===== src/rtl/npu_act_mem_arb.sv =====
// Activation-memory arbiter: datapath write > operand read > host write onto one 1-cycle-latency BRAM.
// Optional build macro NPU_ACT_MEM_RANGE_CHECK_EN blocks out-of-range accesses and raises a sticky addr_err.
module npu_act_mem_arb #(
  parameter int unsigned ADDR_WIDTH    = 12,
  parameter int unsigned DATA_WIDTH    = 8
`ifdef NPU_ACT_MEM_RANGE_CHECK_EN
  ,
  parameter int unsigned ACT_MEM_DEPTH = 3872
`endif
) (
  input  logic                  clk,
  input  logic                  rst_n,
  input  logic                  hw_mem_wr,
  input  logic [ADDR_WIDTH-1:0] hw_mem_wr_addr,
  input  logic [DATA_WIDTH-1:0] hw_mem_wr_data,
  output logic                  hw_mem_wr_ack_p,
  input  logic                  rd_req,
  input  logic [ADDR_WIDTH-1:0] rd_addr,
  output logic [DATA_WIDTH-1:0] rd_data,
  output logic                  rd_valid_p,
  input  logic                  host_wr,
  input  logic [ADDR_WIDTH-1:0] host_wr_addr,
  input  logic [DATA_WIDTH-1:0] host_wr_data,
  output logic                  host_wr_ack_p,
  output logic                  mem_en,
  output logic                  mem_we,
  output logic [ADDR_WIDTH-1:0] mem_addr,
  output logic [DATA_WIDTH-1:0] mem_wdata,
  input  logic [DATA_WIDTH-1:0] mem_rdata,
  output logic                  busy,
  output logic                  addr_err
);

  typedef enum logic [2:0] {
    ST_IDLE,
    ST_WR_ACC,
    ST_RD_ACC,
    ST_RD_CAP,
    ST_RD_DONE
  } state_e;

  state_e                state_q;
  logic                  hw_ack_q;
  logic                  host_ack_q;
  logic                  rd_valid_q;
  logic [DATA_WIDTH-1:0] rd_data_q;
  logic                  mem_en_q;
  logic                  mem_we_q;
  logic [ADDR_WIDTH-1:0] mem_addr_q;
  logic [DATA_WIDTH-1:0] mem_wdata_q;
  logic                  busy_q;
  logic                  rd_oor_q;

  // Per-requester out-of-range flags; constant 0 when the check is not built.
  logic hw_oor_c;
  logic rd_oor_c;
  logic host_oor_c;

`ifdef NPU_ACT_MEM_RANGE_CHECK_EN
  logic addr_err_q;

  assign hw_oor_c   = 32'(hw_mem_wr_addr) >= ACT_MEM_DEPTH;
  assign rd_oor_c   = 32'(rd_addr)        >= ACT_MEM_DEPTH;
  assign host_oor_c = 32'(host_wr_addr)   >= ACT_MEM_DEPTH;
  assign addr_err   = addr_err_q;

  // Sticky error: any granted out-of-range access sets it until reset.
  always_ff @(posedge clk or negedge rst_n) begin
    if (!rst_n) begin
      addr_err_q <= 1'b0;
    end else if (state_q == ST_IDLE) begin
      if (hw_mem_wr) begin
        if (hw_oor_c) addr_err_q <= 1'b1;
      end else if (rd_req) begin
        if (rd_oor_c) addr_err_q <= 1'b1;
      end else if (host_wr) begin
        if (host_oor_c) addr_err_q <= 1'b1;
      end
    end
  end
`else
  assign hw_oor_c   = 1'b0;
  assign rd_oor_c   = 1'b0;
  assign host_oor_c = 1'b0;
  assign addr_err   = 1'b0;
`endif

  // Arbitration FSM; every port-facing output is a register updated here.
  always_ff @(posedge clk or negedge rst_n) begin
    if (!rst_n) begin
      state_q     <= ST_IDLE;
      hw_ack_q    <= 1'b0;
      host_ack_q  <= 1'b0;
      rd_valid_q  <= 1'b0;
      rd_data_q   <= '0;
      mem_en_q    <= 1'b0;
      mem_we_q    <= 1'b0;
      mem_addr_q  <= '0;
      mem_wdata_q <= '0;
      busy_q      <= 1'b0;
      rd_oor_q    <= 1'b0;
    end else begin
      hw_ack_q   <= 1'b0;
      host_ack_q <= 1'b0;
      rd_valid_q <= 1'b0;
      mem_en_q   <= 1'b0;
      mem_we_q   <= 1'b0;
      case (state_q)
        ST_IDLE: begin
          if (hw_mem_wr) begin
            state_q     <= ST_WR_ACC;
            busy_q      <= 1'b1;
            mem_en_q    <= ~hw_oor_c;
            mem_we_q    <= 1'b1;
            mem_addr_q  <= hw_mem_wr_addr;
            mem_wdata_q <= hw_mem_wr_data;
            hw_ack_q    <= 1'b1;
          end else if (rd_req) begin
            state_q    <= ST_RD_ACC;
            busy_q     <= 1'b1;
            mem_en_q   <= ~rd_oor_c;
            mem_addr_q <= rd_addr;
            rd_oor_q   <= rd_oor_c;
          end else if (host_wr) begin
            state_q     <= ST_WR_ACC;
            busy_q      <= 1'b1;
            mem_en_q    <= ~host_oor_c;
            mem_we_q    <= 1'b1;
            mem_addr_q  <= host_wr_addr;
            mem_wdata_q <= host_wr_data;
            host_ack_q  <= 1'b1;
          end
        end
        ST_WR_ACC: begin
          state_q <= ST_IDLE;
          busy_q  <= 1'b0;
        end
        ST_RD_ACC: begin
          state_q <= ST_RD_CAP;
        end
        ST_RD_CAP: begin
          // Blocked reads never touched the BRAM, so return zero instead of stale rdata.
          rd_data_q  <= rd_oor_q ? '0 : mem_rdata;
          rd_valid_q <= 1'b1;
          state_q    <= ST_RD_DONE;
        end
        ST_RD_DONE: begin
          state_q <= ST_IDLE;
          busy_q  <= 1'b0;
        end
        default: begin
          state_q <= ST_IDLE;
          busy_q  <= 1'b0;
        end
      endcase
    end
  end

  assign hw_mem_wr_ack_p = hw_ack_q;
  assign host_wr_ack_p   = host_ack_q;
  assign rd_valid_p      = rd_valid_q;
  assign rd_data         = rd_data_q;
  assign mem_en          = mem_en_q;
  assign mem_we          = mem_we_q;
  assign mem_addr        = mem_addr_q;
  assign mem_wdata       = mem_wdata_q;
  assign busy            = busy_q;

endmodule


===== config.mk =====
export PLATFORM = asap7
export DESIGN_NAME = npu_act_mem_arb
export DESIGN_NICKNAME = d
export VERILOG_FILES = /design/src/rtl/npu_act_mem_arb.sv
export SDC_FILE = /design/constraint.sdc
export NUM_CORES = 1
export LEC_CHECK = 0
export ABC_AREA = 0
export ABC_CLOCK_PERIOD_IN_PS = 170
export BUFFER_PORTS_ARGS = -buffer_cell BUFx3_ASAP7_75t_R
export CAP_MARGIN = 0
export CORE_ASPECT_RATIO = 0.8
export CORE_UTILIZATION = 49
export CORNER = BC
export DETAILED_ROUTE_END_ITERATION = 10
export PLACE_DENSITY = 0.82
export REMOVE_ABC_BUFFERS = 1
export SYNTH_ARGS = -nofsm -noshare
export SYNTH_HDL_FRONTEND = slang
export SYNTH_SLANG_ARGS = --single-unit

===== constraint.sdc =====
# times in ps, capacitances in fF
create_clock -name clk -period 170 [get_ports clk]
set_input_delay 34 -clock clk [delete_from_list [all_inputs] [get_ports clk]]
set_output_delay 34 -clock clk [all_outputs]
set_load 2 [all_outputs]

# ---- After elaboration in Yosys (flattened, before gate mapping)
# Cells that the tools add are included.
dict set report word_totals {
  ff_bits 37
  latchBits 0
  ram_bits 0
  mem_bits_ro 0
  in_bits 65
  out_inout_bits 35
  word_cells 48
  memories 0
}
dict set report classes {
  addsub 0
  multipliers 0
  div_mod_pow 0
  n_lt_le_gt_ge 0
  n_eq_ne 4
  shifts 0
  mux 26
  bitwise_logic 1
  n_reduce_logical 7
}
# cell count
set op_table {}
lappend op_table {{12-bit two-way mux} 3}
lappend op_table {{8-bit two-way mux} 3}
lappend op_table {{1-bit two-way mux} 15}
lappend op_table {{3-bit two-way mux} 3}
lappend op_table {{3-bit case mux with 3 select lines} 1}
lappend op_table {{3-bit by 2-bit equality test with 1-bit output (second input constant)} 2}
lappend op_table {{4-bit inequality test (second input constant)} 1}
lappend op_table {{2-bit AND reduction} 2}
lappend op_table {{3-bit zero test} 1}
lappend op_table {{3-bit AND reduction} 1}
lappend op_table {{3-bit nonzero test} 1}
lappend op_table {{2-bit inequality test (second input constant)} 1}
lappend op_table {{1-bit case mux with 2 select lines} 1}
lappend op_table {{2-bit nonzero test} 1}
lappend op_table {{2-bit OR reduction} 1}
lappend op_table {{1-bit NOT} 1}

# ---- Depth between registers and ports, before layout
# Gate-level depths: netlist (run 1).
dict set report depth {
  ltp_word 4
  ltp_mapped 6
  depth_no_buf 5
}

# ---- Worst setup path after synthesis (run 1)
# Ideal clock, no wire load.
dict set report synth_path {
  path_type {register to register}
  start {register state_q[2]}
  end {register mem_addr_q[10], in the netlist mem_addr[10]}
  setup_time_ps 14.6
  t_arrival_ps 130.7
  required_ps 155.4
  setup_slack_ps 24.6
  path_stages_with_launch 6
  path_buffers 1
  period_less_slack_ps 145.4
  path_cell_list {DFFASRHQNx1 AND3x4 AND2x4 BUFx12f NOR2x1 AO21x2}
}
dict set report synth_via {
  elab_chain_cells 2
}
# element line_no
set synth_lines {}
lappend synth_lines {{start, declared} 42} ;# state_e state_q;
lappend synth_lines {{start signal, assigned} 91} ;# state_q <= ST_IDLE;
lappend synth_lines {{start signal, assigned} 111} ;# state_q <= ST_WR_ACC;
lappend synth_lines {{start signal, assigned} 119} ;# state_q <= ST_RD_ACC;
lappend synth_lines {{3-bit zero test} 108} ;# case (state_q)
lappend synth_lines {{2-bit AND reduction (no line)} -}
lappend synth_lines {{end signal, assigned} 115} ;# mem_addr_q <= hw_mem_wr_addr;
lappend synth_lines {{end signal, assigned} 122} ;# mem_addr_q <= rd_addr;
lappend synth_lines {{end signal, assigned} 129} ;# mem_addr_q <= host_wr_addr;
lappend synth_lines {{end, declared} 49} ;# logic [ADDR_WIDTH-1:0] mem_addr_q;
# No other way between the ends.
# A chain may end at the register's enable or synchronous reset.

# ---- Worst setup path in the final report (run 1)
dict set report layout_path {
  start {register state_q[2]}
  end {register mem_addr_q[7], in the netlist mem_addr[7]}
}
# The elaborated chain is that of the path after synthesis.

==> parameters.txt, run 1 <==
Parameter                              Value

Timing
  Number of hold violations in the final report ... 0
  Final setup violating endpoints ... 0
  Final worst setup slack ... 8.80 ps
  Setup repair after global routing missed its margin ... no
  Maximum clock skew at final layout ... 3.42 ps
  Maximum frequency from static timing analysis ... 6200 MHz
  Setup TNS Final ... 0 ps
  Final worst path period share ... 94.8%
  Transition time at the pin with the least slew margin ... 83.6 ps
  Final critical-path required period ... 161 ps
  Relative slew margins ... 73.9%
  Worst hold slack ... 3.63 ps
  Fin. max-slew vios ... 0

Routing
  Drc violations ... 0
  Number of vias per cell ... roughly 5.6
  Total via count after detailed routing ... 2,296
  Initial drt markers ... 32
  Average wire per standard cell ... 1.49 um
  Antenna-violating nets left ... 0
  First drt pass iteration count ... 3
  Overall routed net length ... between 600 and 700 um

Die
  Standard cell core area ... 58.3 sq um
  Number of top-level pins ... 100
  Number of cell rows ... 25
  Y dimension of the die ... ~9 um
  Initial Utilization ... 50.6%
  Die footprint ... 95.5 sq um
  Overall die width ... 10.7 um

Global routing
  First-pass GRT wire length ... 996 um
  Global Route M3 Usage ... 15.1%
  M2 track demand over resource in global routing ... about 16%
  Largest net degree at the start of global routing ... 38
  Overflow after GRT ... 0
  Most Crowded Layer GR ... M2
  M4 global-route usage ... 6.28%
  Via count of the first global-routing pass ... 2,323
  GRT Overall Usage ... 8.20%

Pwr
  Total Power Consumption ... 0.00181 W
  IR Drop Worst-Case VDD ... 0.0128 V
  Static leakage ... 21.8 nW
  Power density of the placed cells ... approximately 44,000 nW/um^2

CTS
  Clock latency of the later-clocked register in the worst-skew pair ... 38 ps
  CTS tree ... built
  Number of H-tree branching levels ... 2
  Clock-pin transition on the worst setup and hold timing paths ... 23 ps
  TritonCTS sink count ... 37
  CTS root buf ... BUFx2_ASAP7_75t_R
  Resize count post-CTS ... 0
  Number of buffers created by CTS ... 5
  Cts-stage hold buffer count ... 0
  Post-CTS setup buffer count ... 0
  Buffers from clock root to sink, at most ... 2

Placed design
  PortBufs ... 98
  Routability congestion estimate ... just over 0.5
  HPWL Detailed ... 505 um
  DP Area ... 40.4 sq um
  Pre-CTS setup slack ... 7.23 ps

Finish
  Most used cells in the layout excluding fill and tap cells ... 104 x BUFx3_ASAP7_75t_R, 46 x AO21x1_ASAP7_75t_R, 39 x INVx1_ASAP7_75t_R, 39 x AND2x2_ASAP7_75t_R
  Most common cell after layout, fill and taps aside ... BUFx3_ASAP7_75t_R
  Final-stage net count ... 425
  Fin area ... 41.3 sq um
  Synthesis-to-finish area growth ... 40.1%
  Fraction of final layout cells sized beyond drive strength 1 ... 51.2%
  ANT cells ... 0

Synth
  Count of yosys warnings during synthesis ... 1
  Area contributors post-synth ... DFFASRHQNx1_ASAP7_75t_R 48%, AO21x1_ASAP7_75t_R 14%, AND2x2_ASAP7_75t_R 12%
  Sequential fraction of the synthesis area ... a little under half
  Synthesized flop and latch total ... 37
  Post-synthesis cell type count ... 23
  Syn avg cell area ... 0.131 sq um
  Top cell type by total area after synthesis ... DFFASRHQNx1_ASAP7_75t_R
  Synth top area share ... 47.5%
  Number of instances in the synthesized netlist ... 225
  Area of the mapped netlist ... 29.5 sq um

Critical path
  CP Max Fanout ... 25
  Gate family responsible for the most delay along the worst path ... simple AND/OR/NAND/NOR gates
  Crit path launch type ... register
  Data arrival time of the critical path ... 187 ps
  Critical path type ... reg2reg
  Worst path slowest cell ... DFFASRHQNx1_ASAP7_75t_R
  Highest cell delay on the worst timing path ... 55 ps
  Required time worst endpoint ... 196 ps
  Buffers and inverters on the worst path ... 0
  Critical Path, Cell by Cell ... AND3x4 -> AND2x4 -> NOR2x1 -> AO21x2
  Critical Path Sink Type ... register

Run
  Max-cap violation count ... 0

Min path
  Tightest Hold Check Type ... in2async

Status
  Run status ... finished, final reports clean
[cell families (layout without fill, tap and decap cells)]
family	count (synthesis)	count (layout)	share of synthesized area [%]
and+or+nand+nor	60	60	18.6
buffers and inverters	53	153	10.5
other	2	38	0.296
DFF	37	37	47.5
AOI/OAI and AO/OA	73	73	23.1
[flip-flops by register name (all words and copies together) (netlist names)]
register,flops
mem_addr,12
mem_wdata,8
rd_data,8
state_q,3
busy,1
host_wr_ack_p,1
hw_mem_wr_ack_p,1
mem_en,1
mem_we,1
rd_valid_p,1
[final timing paths]
| kind | from | to | slack [ps] | cells after the start |
|---|---|---|---|---|
| worst max-delay path | state_q[2] | mem_addr[7] | 9 | 4 |
| worst min-delay path | rst_n | mem_we | 4 | 1 |
| worst max register to register | state_q[2] | mem_addr[7] | 9 | 4 |
| worst min register to register | state_q[0] | state_q[1] | 47 | 1 |
| max in group asynchronous | rst_n | mem_addr[11] | 146 | 1 |
| min in group clk | host_wr | host_wr_ack_p | 5 | 2 |
[cell usage after synthesis]
cell	number
AO21x1_ASAP7_75t_R	46
AND2x2_ASAP7_75t_R	39
INVx1_ASAP7_75t_R	39
DFFASRHQNx1_ASAP7_75t_R	37
AO21x2_ASAP7_75t_R	15
NOR2x1_ASAP7_75t_R	12
OA21x2_ASAP7_75t_R	10
BUFx2_ASAP7_75t_R	7
BUFx3_ASAP7_75t_R	2
BUFx6f_ASAP7_75t_R	2
OA211x2_ASAP7_75t_R	2
OR2x2_ASAP7_75t_R	2
OR3x1_ASAP7_75t_R	2
AND2x4_ASAP7_75t_R	1
AND3x1_ASAP7_75t_R	1
AND3x4_ASAP7_75t_R	1
AND4x1_ASAP7_75t_R	1
BUFx12f_ASAP7_75t_R	1
INVx2_ASAP7_75t_R	1
INVx4_ASAP7_75t_R	1
NAND2x2_ASAP7_75t_R	1
TIEHIx1_ASAP7_75t_R	1
TIELOx1_ASAP7_75t_R	1
[layout make-up]
cell class                 count  area [sq um]
fill                         339          17.0
sequential                    37          14.0
multi-input combinational    133          12.3
timing repair buffer         104          9.10
inverter                      41          1.85
tie                           38          1.66
tap                           50          1.46
clock buffer                   8         0.948
[per-stage QoR]
stage,instances,util (%)
floorplan,249,-
global placement,403,69.3
detailed placement,403,69.3
CTS,411,70.9
global route,411,70.9
finish,411,70.9
[layer usage]
layer  wire length, um  vias up  part of all wire [%]
M3                 266      164                    44
M6                   0        0                     0
M2                 204     1148                    33
M7                   0        -                     0
M5                  39        0                   6.4
M1                   -      932                     -
M4                 101       52                    17
[power breakdown]
part           total, W  internal [W]  switching (W)  leakage, nW
clock          0.000237      0.000132       0.000105        0.750
combinational  0.000953      0.000525       0.000427         16.8
sequential     0.000624      0.000542      0.0000815         4.25
total           0.00181       0.00120       0.000614         21.8
(Power assumes the default switching activity.)
==> inputs of run 2 (changes only) <==
--- a/config.mk
+++ b/config.mk
@@ -14,6 +14,7 @@
 export CORNER = BC
 export DETAILED_ROUTE_END_ITERATION = 10
 export PLACE_DENSITY = 0.82
+export RECOVER_POWER = 100
 export REMOVE_ABC_BUFFERS = 1
 export SYNTH_ARGS = -nofsm -noshare
 export SYNTH_HDL_FRONTEND = slang
==> parameters.txt, run 2 (synthesis gave the netlist of run 1 again) <==
Parameter                              Value

Status
  Run status ... finished, final reports clean

Die
  Number of top-level pins ... 100
  Die footprint ... 95.5 sq um
  Y dimension of the die ... 8.94 um
  Overall die width ... about 11 um
  Initial Utilization ... ~51%
  Number of cell rows ... 25
  Standard cell core area ... 58.3 sq um

Pwr
  Static leakage ... 20.9 nW
  Power density of the placed cells ... 42,900 nW/um^2
  IR Drop Worst-Case VDD ... 0.0125 V

Timing
  Fin. max-slew vios ... 0
  Setup repair after global routing missed its margin ... no
  Relative slew margins ... 62.9%
  Maximum frequency from static timing analysis ... 6260 MHz
  Final worst path period share ... 94.0%
  Number of hold violations in the final report ... 0
  Final critical-path required period ... 160 ps
  Final setup violating endpoints ... 0
  Transition time at the pin with the least slew margin ... 119 ps
  Maximum clock skew at final layout ... 3.46 ps
  Setup TNS Final ... 0 ps

CTS
  Clock-pin transition on the worst setup and hold timing paths ... 23 ps
  Clock latency of the later-clocked register in the worst-skew pair ... roughly 38 ps
  Cts-stage hold buffer count ... 0
  Post-CTS setup buffer count ... 0
  Resize count post-CTS ... 0
  Number of buffers created by CTS ... 5
  Buffers from clock root to sink, at most ... 2
  CTS tree ... built
  Number of H-tree branching levels ... 2
  TritonCTS sink count ... 37
  CTS root buf ... BUFx2_ASAP7_75t_R

Critical path
  Crit path launch type ... register
  Critical Path Sink Type ... register
  Data arrival time of the critical path ... 186 ps
  Critical path type ... reg2reg
  CP Max Fanout ... 25
  Required time worst endpoint ... 196 ps

Placed design
  HPWL Detailed ... slightly above 500 um
  Routability congestion estimate ... 0.514
  PortBufs ... 98
  DP Area ... approximately 40 sq um

Finish
  Number of flip-flops in the largest register ... 12
  Final-stage net count ... 425
  ANT cells ... 0
  Layout filler cell count ... 358
  Fraction of final layout cells sized beyond drive strength 1 ... between 50 and 60%
  Synthesis-to-finish area growth ... 38.1%
  Most used cells in the layout excluding fill and tap cells ... 68 x BUFx3_ASAP7_75t_R, 46 x AO21x1_ASAP7_75t_R, 41 x BUFx2_ASAP7_75t_R
  Most common cell after layout, fill and taps aside ... BUFx3_ASAP7_75t_R
  Fin area ... 40.8 sq um

Routing
  Initial drt markers ... 44
  Total length of routed M4 wires ... about 100 um
  Average wire per standard cell ... 1.49 um
  Drc violations ... 0
  Total via count after detailed routing ... 2,289
  Wl on M2 ... 203 um
  Overall routed net length ... roughly 610 um
  Number of vias per cell ... 5.57
  Routed wire length on M3 ... 267 um
  First drt pass iteration count ... 3
  Antenna-violating nets left ... 0

Global routing
  GRT Overall Usage ... 8.20%
  First-pass GRT wire length ... 996 um
  Overflow after GRT ... 0
  Largest net degree at the start of global routing ... 38
  Via count of the first global-routing pass ... 2,323

Run
  Max-cap violation count ... 0

Min path
  Tightest Hold Check Type ... in2reg
==> run 2: final cells by class <==
type / count / area (sq um) / area share (%)
clock buffers: 8 / 0.948 / 2.32
inverters: 41 / 1.85 / 4.54
multi-input cells: 133 / 12.2 / 30.0
flip-flops and latches: 37 / 14.0 / 34.4
well taps: 50 / 1.46 / 3.58
tie cells: 38 / 1.66 / 4.08
repair buffers: 104 / 8.57 / 21.0
==> run 2: path summary, 6_finish.rpt <==
check | start | to | slack (ps) | cells after the start
setup / recovery | state_q[2] | mem_addr[7] | 10 | 4
hold / removal | host_wr | host_wr_ack_p | 5 | 2
setup reg to reg | state_q[2] | mem_addr[7] | 10 | 4
hold reg to reg | state_q[0] | state_q[1] | 47 | 1
max in group asynchronous | rst_n | mem_wdata[3] | 131 | 1
min in group asynchronous | rst_n | mem_we | 15 | 1
==> run 2: through the flow <==
step	power [W]	worst slack, ps	util [%]	instances	hold WS (ps)
finish	0.00175	10.3	69.9	411	5.33
global route	0.00181	3.66	69.9	411	2.95
CTS	0.00183	9.89	70.9	411	3.46
detailed placement	0.00159	7.23	69.3	403	46.3
global placement	0.00158	12.4	69.3	403	47.1
floorplan	0.00126	17.7	-	249	17.1
==> run 2: metal layers <==
layer	part of all wire (%)	vias to the layer above	track usage, %
M1	-	932	-
M2	33	1132	15.8
M3	44	170	15.1
M4	17	55	6.28
M5	6.2	0	3.41
M6	0	0	0
M7	0	-	0
==> run 2: where the power goes <==
group / switching (W) / internal, W
sequential: 0.0000814 / 0.000542
combinational: 0.000419 / 0.000470
clock: 0.000105 / 0.000132
total: 0.000605 / 0.00114
==> run 2: critical path, stage by stage (launching register included) <==
cell	delay, ps
DFFASRHQNx1_ASAP7_75t_R	55
AND3x4_ASAP7_75t_R	34
AND2x4_ASAP7_75t_R	31
NOR2x1_ASAP7_75t_R	12
AO21x2_ASAP7_75t_R	14
==> inputs of run 3 (changes only) <==
--- a/config.mk
+++ b/config.mk
@@ -10,10 +10,11 @@
 export BUFFER_PORTS_ARGS = -buffer_cell BUFx3_ASAP7_75t_R
 export CAP_MARGIN = 0
 export CORE_ASPECT_RATIO = 0.8
-export CORE_UTILIZATION = 49
+export CORE_UTILIZATION = 50
 export CORNER = BC
+export CTS_BUF_LIST = BUFx8_ASAP7_75t_R
 export DETAILED_ROUTE_END_ITERATION = 10
-export PLACE_DENSITY = 0.82
+export PLACE_DENSITY = 0.83
 export RECOVER_POWER = 100
 export REMOVE_ABC_BUFFERS = 1
 export SYNTH_ARGS = -nofsm -noshare
==> parameters.txt, run 3 (synthesis gave the netlist of run 1 again) <==
Parameter                              Value

Global routing
  Via count of the first global-routing pass ... 2,238
  Overflow after GRT ... 0
  First-pass GRT wire length ... 998 um
  GRT Overall Usage ... approximately 8.4%
  Largest net degree at the start of global routing ... 38

Status
  Run status ... finished, final reports clean

Timing
  Setup repair after global routing missed its margin ... no
  Relative slew margins ... 62.5%
  Final setup violating endpoints ... 0
  Final worst path period share ... slightly above 90%
  Final critical-path required period ... about 160 ps
  Setup TNS Final ... 0 ps
  Fin. max-slew vios ... 0
  Maximum frequency from static timing analysis ... 6430 MHz
  Maximum clock skew at final layout ... approximately 1.3 ps
  Transition time at the pin with the least slew margin ... around 120 ps
  Number of hold violations in the final report ... 0

Routing
  Average wire per standard cell ... approximately 1.5 um
  Initial drt markers ... 17
  First drt pass iteration count ... 2
  Antenna-violating nets left ... 0
  Drc violations ... 0
  Total via count after detailed routing ... between 2,000 and 2,500
  Overall routed net length ... 628 um
  Number of vias per cell ... 5.63

CTS
  Clock latency of the later-clocked register in the worst-skew pair ... 35 ps
  TritonCTS sink count ... 37
  Cts-stage hold buffer count ... 0
  Number of buffers created by CTS ... 5
  CTS tree ... built
  CTS root buf ... BUFx8_ASAP7_75t_R
  Clock-pin transition on the worst setup and hold timing paths ... ~11 ps
  Buffers from clock root to sink, at most ... 2
  Number of H-tree branching levels ... 2
  Post-CTS setup buffer count ... 0
  Resize count post-CTS ... 0

Critical path
  Worst setup path startpoint ... state_q[2]
  Buffers and inverters on the worst path ... 2
  CP Max Fanout ... 9
  Crit path launch type ... register
  Critical path type ... reg2reg
  Critical Path, Cell by Cell ... INVx1 -> OR3x1 -> INVx4 -> AND2x2 -> AO21x2
  Launching point of the worst reg2reg path ... state_q[2]
  Data arrival time of the critical path ... 177 ps
  Highest cell delay on the worst timing path ... 51 ps
  Worst path slowest cell ... DFFASRHQNx1_ASAP7_75t_R
  Gate family responsible for the most delay along the worst path ... simple AND/OR/NAND/NOR gates
  Critical Path Sink Type ... register
  Required time worst endpoint ... 192 ps

Placed design
  PortBufs ... between 90 and 100
  Number of placed cells counting well taps ... roughly 400
  HPWL Detailed ... 513 um
  Routability congestion estimate ... 0.527

Run
  Max-cap violation count ... 0

Finish
  Fraction of the core area covered by cells at the end of the flow ... a little under three quarters
  Number of flip-flops in the largest register ... 12
  Most common cell after layout, fill and taps aside ... BUFx3_ASAP7_75t_R
  Final standard cell count with taps included and fillers excluded ... 411
  Most used cells in the layout excluding fill and tap cells ... 68 x BUFx3_ASAP7_75t_R, 46 x AO21x1_ASAP7_75t_R, 40 x INVx1_ASAP7_75t_R
  Final-stage net count ... 426
  Synthesis-to-finish area growth ... 39.3%
  Fraction of final layout cells sized beyond drive strength 1 ... 51.0%
  ANT cells ... 0

Min path
  Tightest Hold Check Type ... in2reg
  Min-delay src ... host_wr

Die
  Number of top-level pins ... 100
  Y dimension of the die ... between 8 and 9 um
  Die footprint ... ~94 sq um
  Overall die width ... 10.6 um
  Standard cell core area ... 57.6 sq um
  Initial Utilization ... approximately half
  Number of cell rows ... 25

Pwr
  Power density of the placed cells ... 43,800 nW/um^2
  IR Drop Worst-Case VDD ... approximately 0.011 V
  Static leakage ... ~21 nW
==> run 3: layer usage <==
layer  track usage (%)  vias to the layer above  routed length (um)
M1                   -                      933                   -
M2                17.0                     1153                 214
M3                14.8                      183                 268
M4                6.72                       45                 109
M5                3.16                        0                  36
M6                   0                        0                   0
M7                   0                        -                   0
==> run 3: worst paths after layout <==
check	end	slack (ps)	depth (start not counted)
max	rd_data[7]	14	5
min	host_wr_ack_p	10	2
max reg2reg	rd_data[7]	14	5
min reg2reg	rd_data[4]	50	2
max in group asynchronous	mem_addr[10]	127	1
min in group asynchronous	rd_data[4]	18	1
==> run 3: metrics by stage <==
step / total power, W / area, sq um / setup WS, ps / hold slack [ps]
floorplan: 0.00126 / 29.8 / 17.7 / 17.1
global route: 0.00186 / 41.1 / 10.9 / 9.23
CTS: 0.00187 / 41.6 / 14.4 / 9.58
detailed placement: 0.00160 / 40.5 / 15.3 / 47.1
finish: 0.00180 / 41.1 / 14.5 / 10.2
global placement: 0.00159 / 40.5 / 18.6 / 46.7
==> run 3: area by class of cell <==
cell class                 instances  area (sq um)
tap                               50          1.46
fill                             347          16.5
clock buffer                       6          1.05
clock inverter                     1        0.0437
sequential                        37          14.0
timing repair buffer             105          8.72
inverter                          41          1.85
multi-input combinational        133          12.3
tie                               38          1.66
==> run 3: worst reg2reg max path, stage delays in order, from the launching register on <==
cell and delay [ps]:
DFFASRHQNx1_ASAP7_75t_R 51, INVx1_ASAP7_75t_R 9, OR3x1_ASAP7_75t_R 37, INVx4_ASAP7_75t_R 16, AND2x2_ASAP7_75t_R 18, AO21x2_ASAP7_75t_R 11
==> run 3: report_power, final <==
group | switching, W | internal (W) | total, W
Sequential | 0.0000807 | 0.000546 | 0.000627
Clock | 0.000105 | 0.000161 | 0.000266
Combinational | 0.000426 | 0.000481 | 0.000908
